File: config.mk
export PLATFORM = asap7
export DESIGN_NAME = vga_timing_decoder
export DESIGN_NICKNAME = d
export VERILOG_FILES = /design/src/rtl/vga_timing_pkg.sv /design/src/rtl/sync_2ff.sv /design/src/rtl/vga_timing_decoder.sv
export SDC_FILE = /design/constraint.sdc
export NUM_CORES = 1
export LEC_CHECK = 0
export BUFFER_PORTS_ARGS = -buffer_cell BUFx2_ASAP7_75t_R
export CAP_MARGIN = 10
export CORE_MARGIN = 1
export CORE_UTILIZATION = 51
export CORNER = WC
export DETAILED_ROUTE_END_ITERATION = 10
export GPL_ROUTABILITY_DRIVEN = 0
export GPL_TIMING_DRIVEN = 0
export PLACE_DENSITY = 0.72
export SLEW_MARGIN = 0
export SYNTH_ARGS = -nofsm -noshare
export SYNTH_HDL_FRONTEND = slang
export SYNTH_SLANG_ARGS = --single-unit
export TNS_END_PERCENT = 20
File: constraint.sdc
# times in ps, capacitances in fF
create_clock -name clk -period 1770 [get_ports clk]
set_clock_uncertainty 10 [all_clocks]
set_input_delay 442.5 -clock clk [delete_from_list [all_inputs] [get_ports clk]]
set_output_delay 442.5 -clock clk [all_outputs]
set_load 1 [all_outputs]
File: src/rtl/vga_timing_pkg.sv
// Default 640x480 timing constants and lock-state encoding shared by the VGA timing decoder.
package vga_timing_pkg;

   localparam int DEF_H_ACTIVE = 640;
   localparam int DEF_H_FP     = 16;
   localparam int DEF_H_SYNC   = 96;
   localparam int DEF_H_BP     = 48;
   localparam int DEF_V_ACTIVE = 480;
   localparam int DEF_V_FP     = 10;
   localparam int DEF_V_SYNC   = 2;
   localparam int DEF_V_BP     = 33;

   typedef enum logic [1:0] {
      SEARCH = 2'd0,
      VERIFY = 2'd1,
      LOCKED = 2'd2
   } lock_state_e;

endpackage

File: src/rtl/sync_2ff.sv
// Two-stage synchronizer with asynchronous active-low reset; resets to 1 (idle level of active-low syncs).
module sync_2ff (
   input  logic clk,
   input  logic rst_n,
   input  logic d,
   output logic q
);

   logic meta_r;
   logic sync_r;

   // two flops in series to settle metastability
   always_ff @(posedge clk or negedge rst_n) begin
      if (!rst_n) begin
         meta_r <= 1'b1;
         sync_r <= 1'b1;
      end else begin
         meta_r <= d;
         sync_r <= meta_r;
      end
   end

   assign q = sync_r;

endmodule

File: src/rtl/vga_timing_decoder.sv
// Recovers pixel position, data enable and lock status from incoming active-low hsync/vsync.
// Define VGA_DEC_SYNC_EN to resynchronize hsync/vsync through sync_2ff (adds 2 clocks of latency).
module vga_timing_decoder
   import vga_timing_pkg::*;
#(
   parameter int H_ACTIVE = DEF_H_ACTIVE,
   parameter int H_FP     = DEF_H_FP,
   parameter int H_SYNC   = DEF_H_SYNC,
   parameter int H_BP     = DEF_H_BP,
   parameter int V_ACTIVE = DEF_V_ACTIVE,
   parameter int V_FP     = DEF_V_FP,
   parameter int V_SYNC   = DEF_V_SYNC,
   parameter int V_BP     = DEF_V_BP
) (
   input  logic       clk,
   input  logic       rst_n,
   input  logic       hsync,
   input  logic       vsync,
   output logic [9:0] x,
   output logic [9:0] y,
   output logic       de,
   output logic       line_start,
   output logic       frame_start,
   output logic       locked,
   output logic       err
);

   localparam int         H_TOTAL  = H_ACTIVE + H_FP + H_SYNC + H_BP;
   localparam int         V_TOTAL  = V_ACTIVE + V_FP + V_SYNC + V_BP;
   localparam logic [9:0] H_LAST   = 10'(H_TOTAL - 1);
   localparam logic [9:0] V_LAST   = 10'(V_TOTAL - 1);
   localparam logic [9:0] H_START  = 10'(H_SYNC + H_BP);
   localparam logic [9:0] H_END    = 10'(H_SYNC + H_BP + H_ACTIVE);
   localparam logic [9:0] V_START  = 10'(V_SYNC + V_BP);
   localparam logic [9:0] V_END    = 10'(V_SYNC + V_BP + V_ACTIVE);
   localparam logic [9:0] CNT_MAX  = 10'd1023;
   localparam logic [9:0] CNT_DROP = 10'd1022;

   logic        hs_in_s, vs_in_s;
   logic        hs_r, hs_d_r, vs_r, vs_d_r;
   logic        hs_fall_s, vs_fall_s, reload_s;
   logic [9:0]  hcnt_r, vcnt_r, hcnt_nxt_s, vcnt_nxt_s;
   logic        vs_pend_r, vs_pend_nxt_s;
   logic        line_err_s, frame_err_s, err_s;
   lock_state_e state_r, state_nxt_s;
   logic [1:0]  bound_cnt_r, bound_cnt_nxt_s;
   logic        h_act_s, v_act_s, de_nxt_s;
   logic [9:0]  x_nxt_s, y_nxt_s;

`ifdef VGA_DEC_SYNC_EN
   sync_2ff u_hs_sync (.clk(clk), .rst_n(rst_n), .d(hsync), .q(hs_in_s));
   sync_2ff u_vs_sync (.clk(clk), .rst_n(rst_n), .d(vsync), .q(vs_in_s));
`else
   assign hs_in_s = hsync;
   assign vs_in_s = vsync;
`endif

   assign hs_fall_s = hs_d_r & ~hs_r;
   assign vs_fall_s = vs_d_r & ~vs_r;
   assign reload_s  = hs_fall_s & (vs_pend_r | vs_fall_s);

   // counters, pending-vsync tracking and length checks
   always_comb begin
      hcnt_nxt_s    = hcnt_r;
      vcnt_nxt_s    = vcnt_r;
      vs_pend_nxt_s = vs_pend_r;
      if (hs_fall_s) begin
         hcnt_nxt_s = 10'd0;
      end else if (hcnt_r != CNT_MAX) begin
         hcnt_nxt_s = hcnt_r + 10'd1;
      end else begin
         hcnt_nxt_s = hcnt_r;
      end
      if (reload_s) begin
         vcnt_nxt_s = 10'd0;
      end else if (hs_fall_s && (vcnt_r != CNT_MAX)) begin
         vcnt_nxt_s = vcnt_r + 10'd1;
      end else begin
         vcnt_nxt_s = vcnt_r;
      end
      if (reload_s) begin
         vs_pend_nxt_s = 1'b0;
      end else if (vs_fall_s) begin
         vs_pend_nxt_s = 1'b1;
      end else begin
         vs_pend_nxt_s = vs_pend_r;
      end
      // a missing hsync is flagged once, as the counter reaches saturation
      line_err_s  = (hs_fall_s && (hcnt_r != H_LAST)) || (!hs_fall_s && (hcnt_r == CNT_DROP));
      frame_err_s = reload_s && (vcnt_r != V_LAST);
      err_s       = line_err_s | frame_err_s;
   end

   // lock FSM; bound_cnt counts clean frame boundaries seen in VERIFY (start + two ends)
   always_comb begin
      state_nxt_s     = state_r;
      bound_cnt_nxt_s = bound_cnt_r;
      case (state_r)
         SEARCH: begin
            if (vs_fall_s) begin
               state_nxt_s     = VERIFY;
               bound_cnt_nxt_s = reload_s ? 2'd1 : 2'd0;
            end else begin
               state_nxt_s     = SEARCH;
               bound_cnt_nxt_s = 2'd0;
            end
         end
         VERIFY: begin
            if (err_s) begin
               state_nxt_s     = SEARCH;
               bound_cnt_nxt_s = 2'd0;
            end else if (reload_s && (bound_cnt_r == 2'd2)) begin
               state_nxt_s     = LOCKED;
               bound_cnt_nxt_s = 2'd0;
            end else if (reload_s) begin
               state_nxt_s     = VERIFY;
               bound_cnt_nxt_s = bound_cnt_r + 2'd1;
            end else begin
               state_nxt_s     = VERIFY;
               bound_cnt_nxt_s = bound_cnt_r;
            end
         end
         LOCKED: begin
            if (err_s) begin
               state_nxt_s = SEARCH;
            end else begin
               state_nxt_s = LOCKED;
            end
            bound_cnt_nxt_s = 2'd0;
         end
         default: begin
            state_nxt_s     = SEARCH;
            bound_cnt_nxt_s = 2'd0;
         end
      endcase
   end

   // outputs are computed from next-state counters so they register in step with them
   always_comb begin
      h_act_s  = (hcnt_nxt_s >= H_START) && (hcnt_nxt_s < H_END);
      v_act_s  = (vcnt_nxt_s >= V_START) && (vcnt_nxt_s < V_END);
      de_nxt_s = (state_nxt_s == LOCKED) && h_act_s && v_act_s;
      if (de_nxt_s) begin
         x_nxt_s = hcnt_nxt_s - H_START;
         y_nxt_s = vcnt_nxt_s - V_START;
      end else begin
         x_nxt_s = 10'd0;
         y_nxt_s = 10'd0;
      end
   end

   // input registers with one cycle of history for edge detection
   always_ff @(posedge clk or negedge rst_n) begin
      if (!rst_n) begin
         hs_r   <= 1'b1;
         hs_d_r <= 1'b1;
         vs_r   <= 1'b1;
         vs_d_r <= 1'b1;
      end else begin
         hs_r   <= hs_in_s;
         hs_d_r <= hs_r;
         vs_r   <= vs_in_s;
         vs_d_r <= vs_r;
      end
   end

   // counter and FSM state
   always_ff @(posedge clk or negedge rst_n) begin
      if (!rst_n) begin
         hcnt_r      <= 10'd0;
         vcnt_r      <= 10'd0;
         vs_pend_r   <= 1'b0;
         state_r     <= SEARCH;
         bound_cnt_r <= 2'd0;
      end else begin
         hcnt_r      <= hcnt_nxt_s;
         vcnt_r      <= vcnt_nxt_s;
         vs_pend_r   <= vs_pend_nxt_s;
         state_r     <= state_nxt_s;
         bound_cnt_r <= bound_cnt_nxt_s;
      end
   end

   // registered outputs
   always_ff @(posedge clk or negedge rst_n) begin
      if (!rst_n) begin
         x           <= 10'd0;
         y           <= 10'd0;
         de          <= 1'b0;
         line_start  <= 1'b0;
         frame_start <= 1'b0;
         locked      <= 1'b0;
         err         <= 1'b0;
      end else begin
         x           <= x_nxt_s;
         y           <= y_nxt_s;
         de          <= de_nxt_s;
         line_start  <= hs_fall_s;
         frame_start <= vs_fall_s;
         locked      <= (state_nxt_s == LOCKED);
         err         <= err_s;
      end
   end

endmodule

# Yosys cells after proc, flatten, opt, wreduce, memory -nomap -nowiden
# Cells that the tools add are included.
totals:
  ff_bits: 54
  latch_bits: 0
  ram_bits: 0
  rom_bits: 0
  input_bits: 4
  elab_cells: 74
  mem_count: 0
classes:
  n_addsub: 5
  mul: 0
  div: 0
  n_lt_le_gt_ge: 4
  n_eq_ne: 10
  n_shift: 0
  muxes: 19
  bitwise: 7
  reduce_logical: 13
op_table:
  columns: ["op", "count"]
  rows:
  - ["10-bit two-way mux", 6]
  - ["10-bit inequality test (second input constant)", 4]
  - ["10-bit by 1-bit adder with 10-bit output (second input constant)", 2]
  - ["10-bit less-than comparator (second input constant)", 2]
  - ["2-bit two-way mux", 6]
  - ["10-bit == test (second input constant)", 1]
  - ["10-bit by 6-bit >= comparator with 1-bit output (second input constant)", 1]
  - ["10-bit by 8-bit >= comparator with 1-bit output (second input constant)", 1]
  - ["10-bit by 6-bit subtractor with 10-bit output (second input constant)", 1]
  - ["10-bit by 8-bit subtractor with 10-bit output (second input constant)", 1]
  - ["1-bit logical AND", 9]
  - ["2-bit == test (second input constant)", 3]
  - ["2-bit case mux with 3 select lines", 1]
  - ["1-bit two-way mux", 5]
  - ["4-bit inequality test (second input constant)", 1]
  - ["2-bit case mux with 2 select lines", 1]
  - ["1-bit AND", 3]
  - ["2-bit by 1-bit adder with 2-bit output (second input constant)", 1]
  - ["2-bit by 1-bit == test with 1-bit output (second input constant)", 1]
  - ["2-bit zero test", 1]
  - ["1-bit inverter", 2]
  - ["1-bit OR", 2]
  - ["2-bit nonzero test", 1]
  - ["1-bit zero test", 1]
  - ["1-bit logical OR", 1]

# Logic depth before layout (Yosys ltp)
# Gate-level depths: netlist of run 1.
depth:
  word_depth: 12
  mapped_depth: 12
  ltp_nobuf: 9

# Worst setup path before layout of run 1
# OpenSTA, ideal clock, no wires.
synth_path:
  kind: "register to register"
  startpoint: "reg vcnt_r[6]"
  endpoint: "reg x[9]"
  setup_time_ps: 36.3
  arrival_time_ps: 616.2
  setup_slack_ps: 1107.5
  path_stages_with_launch: 11
  n_path_buf: 2
  cell_sequence: "DFFASRHQNx1 > OR4x1 > OR3x1 > AO221x1 > OA211x2 > BUFx6f > AO21x1 > AO21x1 > AO221x2 > BUFx12f > AOI21x1"
synth_between:
  elab_chain_len: 9
  word_cells_on_any_way: 18
  cone_classes: "add/sub (1); order compare (2); eq/ne (3); mux (6); bitwise (1); reduce/logical (5)"
synth_rtl:
  columns: ["element", "line", "text"]
  rows:
  - ["from (decl)", "vga_timing_decoder.sv:42", "logic [9:0] hcnt_r, vcnt_r, hcnt_nxt_s, vcnt_nxt_s;"]
  - ["from (signal assigned)", "vga_timing_decoder.sv:177", "vcnt_r <= vcnt_nxt_s;"]
  - ["parallel branches: the longest is 7 deep, another holds 10-bit by 1-bit adder with 10-bit output", null, null]
  - ["1-bit logical AND *", "vga_timing_decoder.sv:142", "de_nxt_s = (state_nxt_s == LOCKED) && h_act_s && v_act_s;"]
  - ["10-bit two-way mux *", "vga_timing_decoder.sv:143", "if (de_nxt_s) begin"]
  - ["via x_nxt_s[9]", "vga_timing_decoder.sv:48", "logic [9:0] x_nxt_s, y_nxt_s;"]
  - ["to (signal assigned)", "vga_timing_decoder.sv:195", "x <= x_nxt_s;"]
  - ["to (decl)", "vga_timing_decoder.sv:19", "output logic [9:0] x,"]
# Mark *: on every way through the listed nets, which the timed path passes.
# A chain may end at the register's enable or synchronous reset.

# Final worst setup path of run 1
layout_path:
  startpoint: "reg locked"
  endpoint: "out locked"
layout_rtl:
  columns: ["element", "line", "text"]
  rows:
  - ["from (decl)", "vga_timing_decoder.sv:24", "output logic locked,"]
  - ["from (signal assigned)", "vga_timing_decoder.sv:200", "locked <= (state_nxt_s == LOCKED);"]
# No word-level cell between the ends.

==> flow_summary.json, run 1 <==
{
  "syn_area_per_cell_sq_um": 0.144,
  "async_reset_ff_share_pct": 100,
  "grt_overflow": 0,
  "drt_iter0_drc": 106,
  "fp.dieW_um": 11.0,
  "power_density_nw_per_um2": 894,
  "grt_max_degree": 32,
  "slew_viol_final": 0,
  "yosysTopAreaCell": "DFFASRHQNx1",
  "slew_headroom_pct": 65.3,
  "synth_warnings": 1,
  "final.setup.tns_ps": 0,
  "cts-buffers-inserted": 5,
  "critPathKind": "register to output pin",
  "status": "finished, final reports clean",
  "num_rows": 32,
  "cts_buffer_depth": 2,
  "cts_max_level": 2,
  "m4_length_um": 53,
  "diodes": 0,
  "synth_comb_area_leader": "simple AND/OR/NAND/NOR gates",
  "synth.distinct_cells": 37,
  "rsz0062_at_grt": "no",
  "n_fill_cell": 451,
  "ios": 29,
  "hold_viol": 0,
  "m2_usage_pct": 15.7,
  "hold_slack_ps": 65.3,
  "core_area_sq_um": 77.0,
  "synthToLayoutAreaGrowth_pct": 17.3,
  "setup_violations": 0,
  "synth.area.top_cells": "DFFASRHQNx1 48%, INVx1 5.0%, NOR2x1 3.4%, NAND2x1 3.2%, BUFx2 2.8%",
  "cts_setup_buffers": 0,
  "synth-main-ff-cell": "DFFASRHQNx1",
  "top_usage_layer": "M2",
  "totalWireLength_um": 641,
  "cts-root-buf": "BUFx2",
  "wire_per_inst_um": 1.47,
  "start_kind": "register",
  "critPathMaxStageDelay_ps": 126,
  "syn_inst": 285,
  "chipHeight_um": 11.0,
  "grtUsagem4_pct": 2.02,
  "track_usage_pct": 6.84,
  "die_area_sq_um": 120,
  "ir_drop_mv": 0.308,
  "worstMarginPinSlew_ps": 111,
  "synth_xor_area_share_pct": 4.30,
  "cts_resized": 0,
  "seq_area_frac_synth_pct": 48.0,
  "initial_core_util_pct": 53.3,
  "io_buffers": 27,
  "m2Wirelength_um": 247,
  "netlist_area_sq_um": 41.0,
  "tritoncts_num_sinks": 52,
  "leakage_nw": 518,
  "grt_pass1_wl_mm": 1.10,
  "ctsHoldBuffers": 0,
  "arrival_ps": 278,
  "yosys.area_share.simple_pct": 23.6,
  "min_period_ps": 730,
  "grt_use_m3_pct": 13.9,
  "wl_m3_um": 325,
  "cts.clk_slew.worst_paths_ps": 73,
  "period_share_pct": 41.2,
  "insertion_delay_ps": 88,
  "drc_errors": 0,
  "dr.pass1.iters": 2,
  "synth_compound_gate_area_share_pct": 14.7,
  "viasPerCell": 6.18,
  "required_ps": 1318,
  "cp_slowest_cell": "DFFASRHQNx1",
  "worstHoldPathType": "register to register",
  "post-dp-hpwl_um": 512,
  "layout-drive-gt1-share_pct": 30.9,
  "regArea_sq_um": 19.7,
  "maxCapViolCount": 0,
  "grt_pass1_vias": 2411,
  "netlist.area_leader.share_pct": 48.0,
  "synthAdderAreaFrac_pct": 0,
  "cp-end-kind": "output pin",
  "fin_nets": 375,
  "crit_fanout": 5,
  "cts_tree": "done",
  "multiInputGateArea_sq_um": 17.5,
  "path_cells": "INVx1 > BUFx2",
  "fmax_mhz": 1370,
  "ys_seq_elements": 52,
  "drtAntennaViolNets": 0,
  "vias": 2693
}
cells in the final DEF (no fill, tap or decap), drive strengths merged, types with 2 or more instances in the layout:
cell	Yosys	final
AND5	3	3
AND2	11	11
XNOR2	5	5
AOI21	7	7
OR3	10	10
OA21	10	10
BUF	19	53
AO21	10	10
OR4	8	8
OR5	6	6
DFFASRHQN	52	52
NAND3	2	2
AO32	2	2
XOR2	6	6
AND4	5	5
NAND2	15	15
OAI21	6	6
AND3	11	11
OA211	10	10
NOR2	19	19
TIEHI	1	52
AO221	2	2
OR2	10	10
INV	48	50
metal layers:
layer / vias up / share of wire, %
M7: - / 0
M2: 1486 / 39
M1: 1056 / -
M4: 19 / 8.3
M5: 0 / 2.2
M3: 132 / 51
M6: 0 / 0
sequential cells by signal (all words and copies together) (netlist names):
name,cells
bound_cnt_r,2
de,1
err,1
frame_start,1
hcnt_r,10
hs_d_r,1
hs_r,1
line_start,1
locked,1
state_r,1
vcnt_r,10
vs_d_r,1
vs_pend_r,1
vs_r,1
x,10
y,9
power by group:
part | switching (mW) | internal (mW) | total (mW)
Clock | 0.00867 | 0.00433 | 0.0130
Combinational | 0.00513 | 0.00468 | 0.0102
Sequential | 0.00143 | 0.0183 | 0.0199
Total | 0.0152 | 0.0273 | 0.0431
worst paths after layout:
path | cells after the start | slack (ps) | endpoint | start
worst max-delay path | 2 | 1040 | locked | locked
worst min-delay path | 1 | 65 | vs_d_r | vs_r
worst max register to register | 10 | 1057 | x[5] | vcnt_r[6]
worst min register to register | 1 | 65 | vs_d_r | vs_r
max in group asynchronous | 2 | 1301 | x[2] | rst_n
min in group asynchronous | 1 | 337 | vcnt_r[6] | rst_n
cell families (layout without fill, tap and decap cells):
group	Yosys count	in the layout
buffers and inverters	67	103
AOI/OAI and AO/OA	52	52
and+or+nand+nor	101	101
xor gates and xnor gates	11	11
other	2	53
DFF	52	52
synth_stat cells, types with 2 or more instances:
cell	n
AND2x2	11
OR5x1	6
AND5x1	3
AO21x1	10
AND4x1	5
AO32x1	2
NOR2x2	3
AOI21x1	7
NAND3x1	2
OR2x2	10
NAND2x1	15
DFFASRHQNx1	52
BUFx2	16
OA211x2	10
INVx1	47
OAI21x1	6
OR4x1	8
AND3x1	11
XNOR2x2	5
NOR2x1	16
OR3x1	10
XOR2x2	6
OA21x2	10
area by class of cell:
type / instances / share of cell area (%)
Clock inverter: 2 / 0.363
Timing Repair Buffer: 28 / 4.78
Multi-Input combinational cell: 164 / 36.3
Buffer: 19 / 3.45
Tap cell: 64 / 3.88
Inverter: 48 / 4.39
Clock buffer: 6 / 1.12
Sequential cell: 52 / 40.9
Tie cell: 53 / 4.81
worst max-delay path, delay by kind of cell, from the launching register on:
family                 cells  cell delay [ps]
flip-flops                 1              126
buffers and inverters      2               63
stage by stage:
step           power [mW]  instance area [sq um]  setup WS (ps)  std cells  utilization, %
6_report           0.0431                   48.2           1040        436            62.6
5_1_grt            0.0448                   48.2           1027        436            62.6
4_1_cts            0.0433                   48.2           1038        436            62.6
3_5_place_dp       0.0306                   47.4           1072        428            61.6
3_3_place_gp       0.0303                   47.1           1078        427            61.2
2_1_floorplan      0.0287                   43.3           1107        336               -
(Power assumes the default switching activity.)
==> inputs of run 2 (changes only) <==
ABC_AREA = 1   (was not set)
PLACE_DENSITY = 0.74   (was 0.72)
clock period = 633 ps   (was 1770 ps; I/O delays follow)
==> run 2 against run 1 <==
Sequential share of layout area shrank 3.9 points; first-iteration DRC count decreased by 31%; synthesized cell count rose by 11%; routed wire length shrank 0.62%; area after synthesis up 7.8%; clock power rose to 2.8 times the previous value; largest power group unchanged; combinational power grew to 5.8 times the previous value; critical path type is now register to register; global-route usage is 0.26 points lower; highest routed layer unchanged.
==> flow_summary.json, run 2 <==
{
  "chipHeight_um": 11.3,
  "wire_per_inst_um": 1.30,
  "final.setup.tns_ps": 0,
  "synthTopCellsByCount": "71 x INVx1, 52 x DFFASRHQNx1, 24 x NOR2x1, 24 x NOR2x2, 23 x NAND2x1",
  "final_util_pct": 62.4,
  "ctsHoldBuffers": 0,
  "diodes": 0,
  "status": "finished, final reports clean",
  "ir_drop_mv": 1.08,
  "cp_slowest_cell": "DFFASRHQNx1",
  "synth.area.top_cells": "DFFASRHQNx1 45%, NOR2x2 7.9%, INVx1 7.0%, NOR2x1 4.7%, NAND2x1 4.5%",
  "grt_overflow": 0,
  "seq_power_share_pct": 38.5,
  "power.share.switching_pct": 40.5,
  "largestRegisters": "hcnt_r: 10 flops, vcnt_r: 10 flops, x: 10 flops",
  "cp-end-kind": "register",
  "syn_inst": 315,
  "synthToLayoutAreaGrowth_pct": 20.3,
  "stdcell_area_sq_um": 53.2,
  "fmax_mhz": 1630,
  "async_reset_ff_share_pct": 100,
  "internal-power_uw": 92.7,
  "crit_buf_inv": 3,
  "drtAntennaViolNets": 0,
  "period_share_pct": 96.7,
  "netlist.area_leader.share_pct": 44.5,
  "min_period_ps": 612,
  "track_usage_pct": 6.58,
  "fp.dieW_um": 11.3,
  "yosysMostFrequentCell": "INVx1",
  "post-dp-hpwl_um": 516,
  "drt_iter0_drc": 73,
  "preCtsSetupSlack_ps": 0.499,
  "arrival_ps": 665,
  "holdPathEnd": "hs_r",
  "dr.pass1.iters": 3,
  "cts-root-buf": "BUFx2",
  "hold_viol": 0,
  "start_kind": "register",
  "crit_family": "simple AND/OR/NAND/NOR gates",
  "crit_fanout": 10,
  "timing.final.ws_setup_ps": 20.7,
  "clkPwrFrac_pct": 23.6,
  "critPathMaxStageDelay_ps": 132,
  "vias": 2657,
  "cts-buffers-inserted": 5,
  "setup_violations": 0,
  "core_area_sq_um": 85.3,
  "yosysTopAreaCell": "DFFASRHQNx1",
  "netlist_area_sq_um": 44.3,
  "initial_core_util_pct": 51.9,
  "die_area_sq_um": 128,
  "grt_pass1_vias": 2558,
  "seq_area_frac_synth_pct": 44.5,
  "hold_depth": 1,
  "fin_nets": 424,
  "ios": 29,
  "io_buffers": 27,
  "p_switching_uw": 63.4,
  "ff2ff_path_depth": 13,
  "critPathKind": "register to register",
  "worstMarginPinSlew_ps": 106,
  "layout.cells.most_common": "INVx1",
  "power.total_uw": 157,
  "synth_warnings": 1,
  "num_rows": 34,
  "place_area_sq_um": 50.9,
  "grt_max_degree": 20,
  "rrSetupSlack_ps": 21,
  "r2r-start": "vcnt_r[0]",
  "comb_power_share_pct": 37.9,
  "tritoncts_num_sinks": 52,
  "maxCapViolCount": 0,
  "rr_endpoint": "y[5]",
  "power_density_nw_per_um2": 2940,
  "cts_buffer_depth": 2,
  "synth-main-ff-cell": "DFFASRHQNx1",
  "required_ps": 685,
  "path_cells": "NOR2x2 > NAND2x1 > NOR2x1 > AOI21x1 > BUFx3 > NAND2x1 > AO21x1 > NAND3x1 > INVx1 > AOI21x1 > OAI21x1 > BUFx12f > NOR2x2",
  "worstHoldPathType": "input port to register",
  "leakage_nw": 583,
  "synth.distinct_cells": 34,
  "grt_pass1_wl_mm": 1.08,
  "insertion_delay_ps": 88,
  "layout-drive-gt1-share_pct": 31.6,
  "ys_seq_elements": 52,
  "cts.clk_slew.worst_paths_ps": 74,
  "slew_headroom_pct": 66.9,
  "cts_tree": "done",
  "cts_max_level": 2,
  "drc_errors": 0,
  "final_cell_mix": "71 x INVx1, 52 x DFFASRHQNx1, 52 x TIEHIx1",
  "slew_viol_final": 0,
  "syn_area_per_cell_sq_um": 0.140,
  "hold_start": "hsync",
  "totalWireLength_um": 637,
  "viasPerCell": 5.43
}
-- run 2: cell types whose count changed in the layout (fill, tap and decap cells not counted), sizes merged, moves of 5 or more --
cell	delta
AOI21	+6
OR2	-9
BUF	+7
OAI21	+9
OR4	-7
OA21	-8
XOR2	+6
NOR2	+29
NAND2	+10
INV	+33
OA211	-9
OR3	-5
-- run 2: power groups by stage --
stage	Clock, mW	Sequential (mW)	Combinational, mW
finish	0.0370	0.0603	0.0594
global route	0.0399	0.0608	0.0626
CTS	0.0380	0.0611	0.0527
detailed placement	0	0.0627	0.0523
global placement	0	0.0626	0.0510
floorplan	0	0.0619	0.0465
-- run 2: metal layers --
layer,global-route usage (%),wire length (um),up-vias
M1,-,-,1091
M2,13.3,226,1459
M3,15.1,355,83
M4,1.57,35,24
M5,1.83,20,0
M6,0,0,0
M7,0,0,-
-- run 2: through the flow --
step | hold WS, ps | std cells
finish | 45.9 | 489
global route | 37.9 | 489
CTS | 43.4 | 473
detailed placement | 69.8 | 463
global placement | 69.1 | 461
floorplan | 67.0 | 366
-- run 2: worst register-to-register path: stages (launching register included) --
cell and delay, ps:
DFFASRHQNx1 132, NOR2x2 45, NAND2x1 30, NOR2x1 23, AOI21x1 56, BUFx3 48, NAND2x1 14, AO21x1 45
NAND3x1 39, INVx1 21, AOI21x1 24, OAI21x1 36, BUFx12f 46, NOR2x2 22
-- run 2: worst max path at each step --
stage                     cells after the start  endpoint  slack (ps)  startpoint
after detailed placement                     12      y[8]         0.5   vcnt_r[6]
after floorplan                              12      y[0]          55   vcnt_r[6]
after global placement                       12      y[8]           8   vcnt_r[6]
final                                        13      y[5]          21   vcnt_r[0]
after CTS                                    13      y[0]           3   vcnt_r[6]
after global routing                         13      y[5]          -2   hcnt_r[0]
-- run 2: layout make-up --
class	instances	area, sq um
fill	462	32.0
multi-input combinational	173	19.8
sequential	52	19.7
timing repair buffer	47	3.88
inverter	81	3.82
tie	53	2.32
tap	68	1.98
buffer	7	0.962
clock buffer	6	0.569
clock inverter	2	0.160
-- run 2: cell families (layout without fill, tap and decap cells) --
group / Yosys count / in the layout / share of synthesized area [%]
XOR/XNOR: 13 / 13 / 4.71
other: 2 / 53 / 0.198
flip-flops: 52 / 52 / 44.5
buffers and inverters: 88 / 143 / 10.8
AND/OR/NAND/NOR: 116 / 116 / 28.9
AO/OA/AOI/OAI: 44 / 44 / 10.8
-- run 2: what timing repair did --
| item | CTS | global route |
|---|---|---|
| setup buffers | 2 | 16 |
| pin swaps | 1 | 2 |
| hold endpoints to repair | 0 | 0 |
| resized for setup | 0 | 3 |
| endpoints found under the setup margin | 20 | 20 |
==> inputs of run 3 (changes only) <==
CELL_PAD_IN_SITES_DETAIL_PLACEMENT = 1   (was not set)
CELL_PAD_IN_SITES_GLOBAL_PLACEMENT = 1   (was not set)
CORE_UTILIZATION = 44   (was 51)
PLACE_DENSITY = not set   (was 0.74)
PLACE_DENSITY_LB_ADDON = 0.1   (was not set)
==> run 3 against run 2 <==
Final cell count is 1.2% lower; hold slack better by 5.1 ps; core utilization decreased by 8.0 points; via count decreased by 0.11%; non-clock buffer count shrank 10; first-iteration DRC count fell by 1.4%; setup slack better by 5.0 ps; die area grew 13%; critical endpoint is now x[3].
==> flow_summary.json, run 3 (synthesized netlist as in run 2, its figures left out) <==
{
  "status": "finished, final reports clean",
  "crit_family": "compound AO/OA/AOI/OAI gates",
  "setup_violations": 0,
  "vias": 2654,
  "required_ps": 706,
  "rsz0062_at_grt": "no",
  "grt_max_degree": 28,
  "tritoncts_num_sinks": 52,
  "hold_viol": 0,
  "cts_max_level": 2,
  "preCtsSetupSlack_ps": -5.25,
  "fin_nets": 414,
  "num_rows": 36,
  "grt_pass1_vias": 2788,
  "dr.pass1.iters": 2,
  "insertion_delay_ps": 86,
  "power.total_uw": 162,
  "final_util_pct": 54.5,
  "min_period_ps": 607,
  "cts-buffers-inserted": 5,
  "drtAntennaViolNets": 0,
  "track_usage_pct": 6.44,
  "stdcell_count": 483,
  "period_share_pct": 95.9,
  "synthToLayoutAreaGrowth_pct": 19.5,
  "core_area_sq_um": 97.1,
  "grt_pass1_wl_mm": 1.25,
  "cts.clk_slew.worst_paths_ps": 72,
  "diodes": 0,
  "final_cell_mix": "71 x INVx1, 52 x DFFASRHQNx1, 52 x TIEHIx1",
  "io_buffers": 27,
  "slew_viol_final": 0,
  "viasPerCell": 5.49,
  "cp_common_cell": "OAI21x1",
  "arrival_ps": 681,
  "cp_slowest_cell": "DFFASRHQNx1",
  "path_cells": "NOR3x1 > NAND2x1 > OAI21x1 > BUFx6f > XNOR2x2 > INVx2 > NAND2x2 > NAND2x1 > OAI21x1 > AOI21x1 > OAI21x1 > BUFx12f > NOR2x2",
  "cp-end-kind": "register",
  "worstHoldPathType": "input port to register",
  "initial_core_util_pct": 45.6,
  "cts_tree": "done",
  "maxCapViolCount": 0,
  "crit_buf_inv": 3,
  "critPathMaxStageDelay_ps": 129,
  "wire_per_inst_um": 1.48,
  "final.setup.tns_ps": 0,
  "drt_iter0_drc": 72,
  "timing.final.ws_setup_ps": 25.7,
  "layout-drive-gt1-share_pct": 30.2,
  "power_density_nw_per_um2": 3060,
  "drc_errors": 0,
  "layout.cells.most_common": "INVx1",
  "crit_fanout": 10,
  "cts-root-buf": "BUFx2",
  "ios": 29,
  "chipHeight_um": 12.0,
  "cts_buffer_depth": 2,
  "fp.dieW_um": 12.0,
  "slew_headroom_pct": 58.0,
  "ir_drop_mv": 1.35,
  "die_area_sq_um": 145,
  "grt_overflow": 0,
  "critPathKind": "register to register",
  "dp.cells": 466,
  "worstMarginPinSlew_ps": 135,
  "post-dp-hpwl_um": 574,
  "fmax_mhz": 1650,
  "leakage_nw": 576,
  "totalWireLength_um": 713,
  "start_kind": "register",
  "largestRegisters": "hcnt_r: 10 flops, vcnt_r: 10 flops, x: 10 flops"
}
## run 3: area by class of cell
cell class / count / area [sq um]
Timing Repair Buffer: 37 / 3.13
Clock buffer: 8 / 0.948
Inverter: 81 / 3.82
Sequential cell: 52 / 19.7
Buffer: 7 / 0.962
Tap cell: 72 / 2.10
Multi-Input combinational cell: 173 / 19.9
Fill cell: 714 / 44.2
Tie cell: 53 / 2.32
## run 3: worst register-to-register path: cells and delay by family, from the launching register on
kind / cells / stage delay, ps
AOI/OAI and AO/OA: 4 / 156
xor gates and xnor gates: 1 / 55
buffers and inverters: 3 / 106
DFF: 1 / 129
and+or+nand+nor: 5 / 149
## run 3: what timing repair did
action	4_1_cts	5_1_grt
endpoints found under the setup margin	20	20
hold buffers	0	0
resized for setup	0	4
setup buffers	4	5
pin swaps	1	4
## run 3: final timing paths
check	from	end	slack [ps]	cells past startpoint
min in group asynchronous	rst_n	bound_cnt_r[0]	62	1
worst min-delay path	hsync	hs_r	51	1
max in group asynchronous	rst_n	hs_d_r	425	2
worst max register to register	vcnt_r[2]	x[3]	26	13
worst min register to register	vs_r	vs_d_r	67	1
worst max-delay path	vcnt_r[2]	x[3]	26	13
## run 3: per-stage QoR
| step | area, sq um | hold WS (ps) |
|---|---|---|
| 6_report | 52.9 | 51.0 |
| 3_5_place_dp | 50.9 | 70.0 |
| 5_1_grt | 52.9 | 41.8 |
| 2_1_floorplan | 46.5 | 67.0 |
| 4_1_cts | 52.2 | 46.3 |
| 3_3_place_gp | 50.5 | 69.1 |
## run 3: power by group
| part | total (mW) | internal, mW | leakage (nW) | switching (mW) |
|---|---|---|---|---|
| Clock | 0.0440 | 0.0210 | 16.5 | 0.0230 |
| Sequential | 0.0604 | 0.0546 | 102 | 0.00562 |
| Combinational | 0.0573 | 0.0232 | 457 | 0.0336 |
| Total | 0.162 | 0.0988 | 576 | 0.0622 |
## run 3: per-layer routing
metal	vias to the layer above	GRT usage (%)	wire [um]	share of wire [%]
M1	1071	-	-	-
M6	0	0	0	0
M3	60	14.9	391	55
M4	24	1.22	22	3.1
M2	1499	13.2	275	39
M5	0	1.77	23	3.2
M7	-	0	0	0
